`src/rtl/bnn_ocr_pkg.sv`:
```
// Shared types and constants for the BNN OCR receive path.
//   img_rx_state_t : image receive FSM states
//   OP_LOAD        : opcode announcing an image payload
//   OP_CLEAR       : opcode clearing the image register
//   IMG_BITS_DEFAULT : default frame size in pixels (1 bit per pixel)
package bnn_ocr_pkg;

  typedef enum logic [1:0] {
    StIdle,
    StLoad,
    StCheck,
    StReady
  } img_rx_state_t;

  localparam logic [7:0] OP_LOAD  = 8'hA5;
  localparam logic [7:0] OP_CLEAR = 8'h5A;

  localparam int unsigned IMG_BITS_DEFAULT = 1024;

endpackage

```
`src/rtl/byte_accept_gate.sv`:
```
// Byte handshake towards the SPI receive stage.
// The SPI stage keeps byte_valid high for two cycles after byte_taken, so
// byte_valid is masked while the blank counter runs down.
//   clk, rst_n  : clock, asynchronous active-low reset
//   byte_valid  : SPI stage holds a complete byte
//   byte_taken  : 1-cycle pulse, byte consumed (to SPI stage)
//   capture     : strobe to the consumer: spi_rx_data is valid this cycle
module byte_accept_gate (
  input  logic clk,
  input  logic rst_n,
  input  logic byte_valid,
  output logic byte_taken,
  output logic capture
);

  logic [1:0] blank_cnt_q;
  logic [1:0] blank_cnt_d;
  logic       take;

  assign take       = byte_valid && (blank_cnt_q == 2'd0);
  assign byte_taken = take;
  assign capture    = take;

  always_comb begin
    blank_cnt_d = blank_cnt_q;
    if (take) begin
      blank_cnt_d = 2'd2;
    end else if (blank_cnt_q != 2'd0) begin
      blank_cnt_d = blank_cnt_q - 2'd1;
    end
  end

  always_ff @(posedge clk or negedge rst_n) begin
    if (!rst_n) begin
      blank_cnt_q <= 2'd0;
    end else begin
      blank_cnt_q <= blank_cnt_d;
    end
  end

endmodule

```
`src/rtl/image_rx_buffer.sv`:
```
// Assembles one binary image frame from SPI bytes and hands it to BNN inference.
// A leading opcode selects LOAD (payload follows) or CLEAR; any other opcode
// raises err. The completed frame is held with img_valid until img_taken, with
// rx_enable dropped as back-pressure. A byte gap of TIMEOUT_CYC cycles while
// loading aborts the frame.
// Optional feature: define IMG_RX_CHECKSUM_EN to append an XOR check byte
// after the payload, verified in a CHECK state before the frame is presented.
//   clk, rst_n  : clock, asynchronous active-low reset
//   spi_rx_data : byte from SPI stage, valid while byte_valid
//   byte_valid  : SPI stage holds a byte
//   byte_taken  : 1-cycle pulse, byte consumed
//   rx_enable   : SPI stage may receive (low while a frame waits)
//   img_data    : packed frame, pixel 0 at MSB
//   img_valid   : frame complete, held until img_taken
//   img_taken   : inference accepted the frame
//   busy        : frame load in progress
//   err         : 1-cycle pulse on bad opcode, timeout or checksum mismatch
module image_rx_buffer
  import bnn_ocr_pkg::*;
#(
  parameter int unsigned IMG_BITS    = IMG_BITS_DEFAULT,
  parameter int unsigned TIMEOUT_CYC = 100000
) (
  input  logic                clk,
  input  logic                rst_n,
  input  logic [7:0]          spi_rx_data,
  input  logic                byte_valid,
  output logic                byte_taken,
  output logic                rx_enable,
  output logic [IMG_BITS-1:0] img_data,
  output logic                img_valid,
  input  logic                img_taken,
  output logic                busy,
  output logic                err
);

  localparam int unsigned IMG_BYTES = IMG_BITS / 8;
  localparam int unsigned IdxW      = $clog2(IMG_BYTES);
  localparam int unsigned GapW      = $clog2(TIMEOUT_CYC);
  localparam logic [IdxW-1:0] IdxLast = IdxW'(IMG_BYTES - 1);
  localparam logic [GapW-1:0] GapLast = GapW'(TIMEOUT_CYC - 1);

  img_rx_state_t      state_q, state_d;
  logic [IdxW-1:0]    idx_q, idx_d;
  logic [GapW-1:0]    gap_q, gap_d;
  logic               err_q, err_d;
  logic [IMG_BITS-1:0] img_q;
  logic               img_clear;
  logic               img_wr;
  logic               capture;
`ifdef IMG_RX_CHECKSUM_EN
  logic [7:0]         xor_q, xor_d;
`endif

  byte_accept_gate u_gate (
    .clk        (clk),
    .rst_n      (rst_n),
    .byte_valid (byte_valid),
    .byte_taken (byte_taken),
    .capture    (capture)
  );

  always_comb begin
    state_d   = state_q;
    idx_d     = idx_q;
    gap_d     = gap_q;
    err_d     = 1'b0;
    img_clear = 1'b0;
    img_wr    = 1'b0;
`ifdef IMG_RX_CHECKSUM_EN
    xor_d     = xor_q;
`endif

    if (state_q == StLoad || state_q == StCheck) begin
      gap_d = gap_q + GapW'(1);
    end
    // An accept always restarts the gap, even on the expiry cycle.
    if (capture) begin
      gap_d = '0;
    end

    unique case (state_q)
      StIdle: begin
        if (capture) begin
          if (spi_rx_data == OP_LOAD) begin
            state_d = StLoad;
            idx_d   = '0;
`ifdef IMG_RX_CHECKSUM_EN
            xor_d   = 8'h00;
`endif
          end else if (spi_rx_data == OP_CLEAR) begin
            img_clear = 1'b1;
          end else begin
            err_d = 1'b1;
          end
        end
      end
      StLoad: begin
        if (capture) begin
          img_wr = 1'b1;
`ifdef IMG_RX_CHECKSUM_EN
          xor_d  = xor_q ^ spi_rx_data;
`endif
          if (idx_q == IdxLast) begin
`ifdef IMG_RX_CHECKSUM_EN
            state_d = StCheck;
`else
            state_d = StReady;
`endif
          end else begin
            idx_d = idx_q + IdxW'(1);
          end
        end else if (gap_q == GapLast) begin
          err_d   = 1'b1;
          state_d = StIdle;
          gap_d   = '0;
        end
      end
`ifdef IMG_RX_CHECKSUM_EN
      StCheck: begin
        if (capture) begin
          if (spi_rx_data == xor_q) begin
            state_d = StReady;
          end else begin
            err_d   = 1'b1;
            state_d = StIdle;
          end
        end else if (gap_q == GapLast) begin
          err_d   = 1'b1;
          state_d = StIdle;
          gap_d   = '0;
        end
      end
`endif
      StReady: begin
        if (img_taken) begin
          state_d = StIdle;
        end
      end
      default: begin
        state_d = StIdle;
      end
    endcase
  end

  always_ff @(posedge clk or negedge rst_n) begin
    if (!rst_n) begin
      state_q <= StIdle;
      idx_q   <= '0;
      gap_q   <= '0;
      err_q   <= 1'b0;
`ifdef IMG_RX_CHECKSUM_EN
      xor_q   <= 8'h00;
`endif
    end else begin
      state_q <= state_d;
      idx_q   <= idx_d;
      gap_q   <= gap_d;
      err_q   <= err_d;
`ifdef IMG_RX_CHECKSUM_EN
      xor_q   <= xor_d;
`endif
    end
  end

  // Byte k of the payload lands at the MSB end first (pixel 0 at MSB).
  always_ff @(posedge clk or negedge rst_n) begin
    if (!rst_n) begin
      img_q <= '0;
    end else if (img_clear) begin
      img_q <= '0;
    end else if (img_wr) begin
      img_q[IMG_BITS - 1 - 8 * int'(idx_q) -: 8] <= spi_rx_data;
    end
  end

  assign img_data  = img_q;
  assign img_valid = (state_q == StReady);
  assign rx_enable = (state_q != StReady);
  assign busy      = (state_q == StLoad) || (state_q == StCheck);
  assign err       = err_q;

endmodule

```
`config.mk`:
```
export PLATFORM = asap7
export DESIGN_NAME = image_rx_buffer
export DESIGN_NICKNAME = d
export VERILOG_FILES = /design/src/rtl/bnn_ocr_pkg.sv /design/src/rtl/byte_accept_gate.sv /design/src/rtl/image_rx_buffer.sv
export SDC_FILE = /design/constraint.sdc
export NUM_CORES = 2
export LEC_CHECK = 0
export BUFFER_PORTS_ARGS = -buffer_cell BUFx2_ASAP7_75t_R
export CAP_MARGIN = 20
export CORE_MARGIN = 2
export CORE_UTILIZATION = 61
export CORNER = TC
export CTS_CLUSTER_DIAMETER = 15
export CTS_CLUSTER_SIZE = 12
export DETAILED_ROUTE_END_ITERATION = 10
export PLACE_DENSITY = 0.95
export SETUP_SLACK_MARGIN = 5.0
export SKIP_CTS_REPAIR_TIMING = 1
export SLEW_MARGIN = 15
export SYNTH_ARGS = -nofsm -noshare
export SYNTH_HDL_FRONTEND = slang
export SYNTH_HIERARCHICAL = 1
export SYNTH_MINIMUM_KEEP_SIZE = 0
export SYNTH_SLANG_ARGS = --single-unit
```
`constraint.sdc`:
```
# times in ps, capacitances in fF
create_clock -name clk -period 575 [get_ports clk]
set_input_delay 143.75 -clock clk [delete_from_list [all_inputs] [get_ports clk]]
set_output_delay 143.75 -clock clk [all_outputs]
set_load 2 [all_outputs]
```
**Yosys cells after proc, flatten, opt, wreduce, memory -nomap -nowiden**

Cells that the tools add are included.

- $add $sub $neg: 5
- Reduce and logical (&&, ||, !) cells: 10
- Shift operators: 2
- Multiplexer cells: 34
- Equal/unequal tests: 15

Operators with widths:

| operator | number |
|---|---|
| $mux 1024 | 2 |
| $shift 8x34->1031 const A | 1 |
| $shiftx 8x34->1031 | 1 |
| $bwmux 1024 | 1 |
| $mux 17 | 5 |
| $neg 32->34 | 1 |
| $mux 7 | 4 |
| $add 17x1->17 const B | 1 |
| $eq 17x17->1 const B | 1 |
| $mux 2 | 8 |
| $pmux 7 s2 | 1 |
| $mux 1 | 11 |
| $sub 10x10->11 const A | 1 |
| $ne 2x2->1 const B | 5 |
| $reduce_and 5->1 | 2 |
| $eq 8x7->1 const B | 1 |
| $eq 8x8->1 const B | 1 |
| $reduce_bool 2->1 | 4 |
| $add 7x1->7 const B | 1 |
| $eq 7x7->1 const B | 1 |
| $ne 3x2->1 const B | 2 |
| $pmux 2 s3 | 1 |
| $eq 2x2->1 const B | 2 |
| $logic_not 2->1 | 2 |
| 6 further kinds | 6 |

- Output and inout bits: 1029
- Bits of input ports: 12
- Flip-flop bits (word level): 1053
- Word-level logic and storage cells: 72

**Depth between registers and ports, before layout**

- Depth after elaboration: 7
- Depth in mapped cells: 10
- Mapped depth without buffers: 6

**By module**

The synthesis kept the hierarchy.

By module, submodules not included:

| module | sequential area each (um^2) | cells an instance | area each (um^2) | times used |
|---|---|---|---|---|
| image_rx_buffer | 398.413 | 4619 | 708.384 | 1 |
| byte_accept_gate | 0.758 | 9 | 1.356 | 1 |

**Least setup slack after synthesis**

OpenSTA, ideal clock, no wires.

- Path kind: input -> register
- From: input port byte_valid
- To: register img_q[769], in the netlist img_data[769]
- Stages on the path: 10
- Setup slack: 154.4 ps
- Data required time: 555.1 ps
- Setup time: 19.9 ps
- Arrival: 400.6 ps
- Buffers on the path: 5
- Cells stage by stage: AND3x4 > BUFx2 > BUFx3 > NAND2x1 > NOR3x2 > NAND2x2 > BUFx3 > BUFx6f > BUFx3 > OA211x2

- Longest elaborated chain between the ends: 4
- Elaborated cells between the ends (all ways): 7
- Classes of those cells: 5 x mux; 2 x reduce/logical

RTL lines:

| element | line | text |
|---|---|---|
| start: declaration | image_rx_buffer.sv:27 | `input logic byte_valid,` |
| $logic_and 1x1->1 * | byte_accept_gate.sv:20 | `assign take = byte_valid && (blank_cnt_q == 2'd0);` |
| named net capture | image_rx_buffer.sv:50 | `logic capture;` |
| $mux 1, on equally long branches | image_rx_buffer.sv:84, image_rx_buffer.sv:99 |  |
| $mux 1 | image_rx_buffer.sv:82 | `unique case (state_q)` |
| $mux 1024 or $reduce_bool 2->1 (tied branches) | -- |  |
| end signal: indexed assignment | image_rx_buffer.sv:173 | `img_q[IMG_BITS - 1 - 8 * int'(idx_q) -: 8] <= spi_rx_data;` |
| end: declaration | image_rx_buffer.sv:47 | `logic [IMG_BITS-1:0] img_q;` |

Mark *: on every way through the listed nets, which the timed path passes. The rest lies on a longest branch.
A chain may end at the register's enable or synchronous reset.

**Worst setup path in the final report**

- From: register state_q[0]
- To: register img_q[116], in the netlist img_data[116]

- Longest elaborated chain between the ends: 3
- Elaborated cells between the ends (all ways): 6
- Classes of those cells: 1 x eq/ne; 3 x mux; 2 x reduce/logical

RTL lines:

| element | line | text |
|---|---|---|
| start: declaration | image_rx_buffer.sv:43 | `img_rx_state_t state_q, state_d;` |
| start signal: assignment | image_rx_buffer.sv:148 | `state_q <= StIdle;` |
| start signal: assignment | image_rx_buffer.sv:156 | `state_q <= state_d;` |
| $eq 2x1->1 or $logic_not 2->1 (tied branches) | image_rx_buffer.sv:82 |  |
| $mux 1 | image_rx_buffer.sv:82 |  |
| $reduce_bool 2->1 (no source line) or $mux 1024 (tied branches) | -- |  |

Parallel ways exist; a longest one is shown, timed or not.

==> flow_summary.yaml <==
worst_setup_path:
  cp-start-kind: "register"
  critPathArrivalTime_ps: 600
  crit_chain: "INVx1 -> AOI21x1 -> NAND2x2 -> BUFx6f -> BUFx6f -> OA211x2"
  r2r_setup_slack_ps: 75
  worst_path_largest_cell_delay_ps: 101
  worstPathRequired_ps: 675
  startpoint: "state_q[0]"
  r2r_start: "state_q[0]"
  critPathMaxFanout: 80
  path_delay_family: "compound AO/OA/AOI/OAI gates"
  cp_slowest_cell: "DFFASRHQNx1"
  crit_path_frequent_cell: "BUFx6f"
  timing_worst_setup_path_type: "reg -> reg"
  end_kind: "register"
  timing.critical_path.buf_inv: 3
sta:
  rsz0062_at_grt: "no"
  setup_viol: 0
  max_freq_mhz: 2000
  hold_viol: 0
  worst_slew_pin_slew_ps: 325
  tns_ps: 0
  worst_hold_slack_ps: 37.2
  fin_crit_sh: 0.869
  period_minus_slack_ps: 500
  maxSlewViolCount: 9
  final.setup_skew_ps: 11.1
  slew_headroom: -0.0153
  worst_slack_ps: 75.3
synth:
  synth-main-ff-cell: "DFFASRHQNx1"
  ys_seq_area_frac: 0.562
  synth.distinct_cells: 41
  syn_area_per_cell_um2: 0.153
  synth_cells: 4628
  netlist_area_um2: 710
  yosysWarnings: 33
  ys_ff_latch: 1053
  async_flop_share: 1.00
outcome:
  status: "finished with violations"
  violations: "slew limit"
detailed_routing:
  dr.pass1.iters: 6
  routedWlPerCell_um: 3.72
  vias_per_cell: 8.52
  drtIter0Drc: 2284
  drc: 0
  routed_wirelength_mm: 25.3
  postRouteAntennaNets: 0
  via_count: 57981
cells_and_area:
  final_area_um2: 850
  finish.utilization: 0.740
  layout.nets: 6501
  syn_to_final_growth_pct: 19.7
  layout.cells.non_filler: 6807
  drive_above_1_share: 0.359
  diodes: 0
placement:
  port-buffer-count: 1040
  dp_hpwl_mm: 18.0
  place.gp.congestion: 0.639
  pre_cts_ws_ps: 74.1
  placed_cell_area_um2: 816
  post-place-cells: 6700
global_route:
  grt_first_pass_wirelength_mm: 34.5
  grtUsageTotal: 0.200
  grt_max_degree: 129
  grt_pass1_vias: 49429
  overflow: 0
floorplan:
  top_level_ports: 1041
  die_area_um2: 1450
  start_util: 0.618
  core_area_um2: 1150
  row_count: 125
  die_width_um: 38.1
  die_h_um: 38.1
worst_hold_path:
  hp-class: "in -> async"
run:
  drv_cap: 0
cts:
  cts_tree: "built"
  cts.sinks: 1053
  cts.clk_slew.worst_paths_ps: 13
  cts_max_path_buffers: 3
  cts_buffers: 97
  cts-root-buf: "BUFx8"
  insertion_delay_ps: 112
  cts_max_level: 3
pwr:
  total_power_mw: 6.10
  peakVddDrop_mv: 4.00
  p_int_mw: 3.98
  switching_power_mw: 2.12
  total_leakage_power_nw: 705
  powerDensity_nw_per_um2: 7180
  pwr-share-clk: 0.323
  swShare: 0.347
  p_seq_frac: 0.380
  comb_power_share: 0.297
-- placed cells by master, fill, tap and decap left out, types with 3 or more instances in the layout --
master | synthesis | final
AND2x2 | 54 | 54
AND3x1 | 117 | 117
AND4x1 | 14 | 14
AND5x1 | 4 | 4
AO21x1 | 105 | 104
AO22x1 | 41 | 41
AO22x2 | 366 | 366
AO32x1 | 69 | 69
AOI211x1 | 4 | 4
AOI21x1 | 3 | 3
BUFx10 | 0 | 7
BUFx16f | 0 | 90
BUFx2 | 268 | 1031
BUFx24 | 0 | 4
BUFx3 | 105 | 53
BUFx6f | 30 | 22
BUFx8 | 0 | 10
DFFASRHQNx1 | 1053 | 1053
INVx1 | 1044 | 1044
INVx2 | 5 | 5
NAND2x1 | 475 | 475
NOR2x1 | 17 | 17
OA211x2 | 539 | 539
OA21x2 | 118 | 118
OAI21x1 | 10 | 10
OR2x2 | 12 | 12
OR3x1 | 129 | 129
OR4x1 | 16 | 16
OR5x1 | 4 | 4
TIEHIx1 | 2 | 1053
XOR2x2 | 4 | 4
-- cells by family (layout without fill, tap and decap cells) --
group,Yosys count,in the layout,share of synthesized area
buffers and inverters,1455,2270,0.112
AOI/OAI and AO/OA,1260,1260,0.217
DFF,1053,1053,0.562
and+or+nand+nor,851,851,0.107
xor gates and xnor gates,7,7,0.00162
other,2,1053,0.000123
-- cell usage after synthesis (2+ instances only) --
cell type	n	area (µm²)
NOR2x1	17	1.49
AND5x1	4	0.467
AND4x1	14	1.43
AND5x2	2	0.583
OA33x2	2	0.292
OA211x2	539	62.9
BUFx4f	3	0.350
NAND2x1	475	41.6
XOR2x2	4	0.642
AO32x1	69	8.05
OR2x2	12	1.05
AO22x1	41	5.38
BUFx2	268	19.5
OA21x2	118	12.0
INVx2	5	0.292
AOI21x1	3	0.350
DFFASRHQNx1	1053	399
OR5x1	4	0.467
AO21x1	105	9.19
AO22x2	366	53.4
INVx1	1044	45.7
AND3x1	117	10.2
TIEHIx1	2	0.0875
BUFx3	105	9.19
BUFx6f	30	4.37
AND2x2	54	4.72
OR4x1	16	1.63
AOI211x1	4	0.700
OAI21x1	10	1.17
XNOR2x1	2	0.350
NAND2x2	2	0.292
OR3x1	129	11.3
-- registers in the layout (all words and copies together), names as in the netlist --
register / count
err: 1
gap_q: 17
idx_q: 7
img_data: 1024
state_q: 2
u_gate/blank_cnt_q: 2
-- worst paths after layout --
kind                                       to  cells past startpoint
worst min-delay path            img_data[234]                      1
min in group clk                   state_q[1]                      3
worst max register to register  img_data[116]                      6
worst min register to register  img_data[525]                      2
worst max-delay path            img_data[116]                      6
max in group asynchronous       img_data[855]                      2
-- per-layer routing --
layer,wire [µm],vias to the layer above,GRT usage
M6,25,12,0.0000424
M2,5650,30000,0.395
M1,-,17792,-
M7,51,-,0.00321
M4,6160,1228,0.126
M5,1650,39,0.0728
M3,11800,8910,0.396
-- area by class of cell --
cell class | instances | area, µm²
Sequential cell | 1053 | 399
Fill cell | 4089 | 298
Multi-Input combinational cell | 2118 | 231
Timing Repair Buffer | 1117 | 86.2
Tie cell | 1053 | 46.1
Inverter | 1049 | 46.0
Clock buffer | 100 | 30.6
Tap cell | 313 | 9.13
Clock inverter | 4 | 1.63
-- power groups by stage --
stage                     Clock, mW  Sequential [mW]  Combinational [mW]
after global placement            0             2.33                1.75
after global routing           2.02             2.33                1.86
after floorplan                   0             2.30                1.14
after CTS                      1.94             2.31                1.78
after detailed placement          0             2.34                1.77
final                          1.97             2.32                1.81
Power figures use the tool's default switching activity.
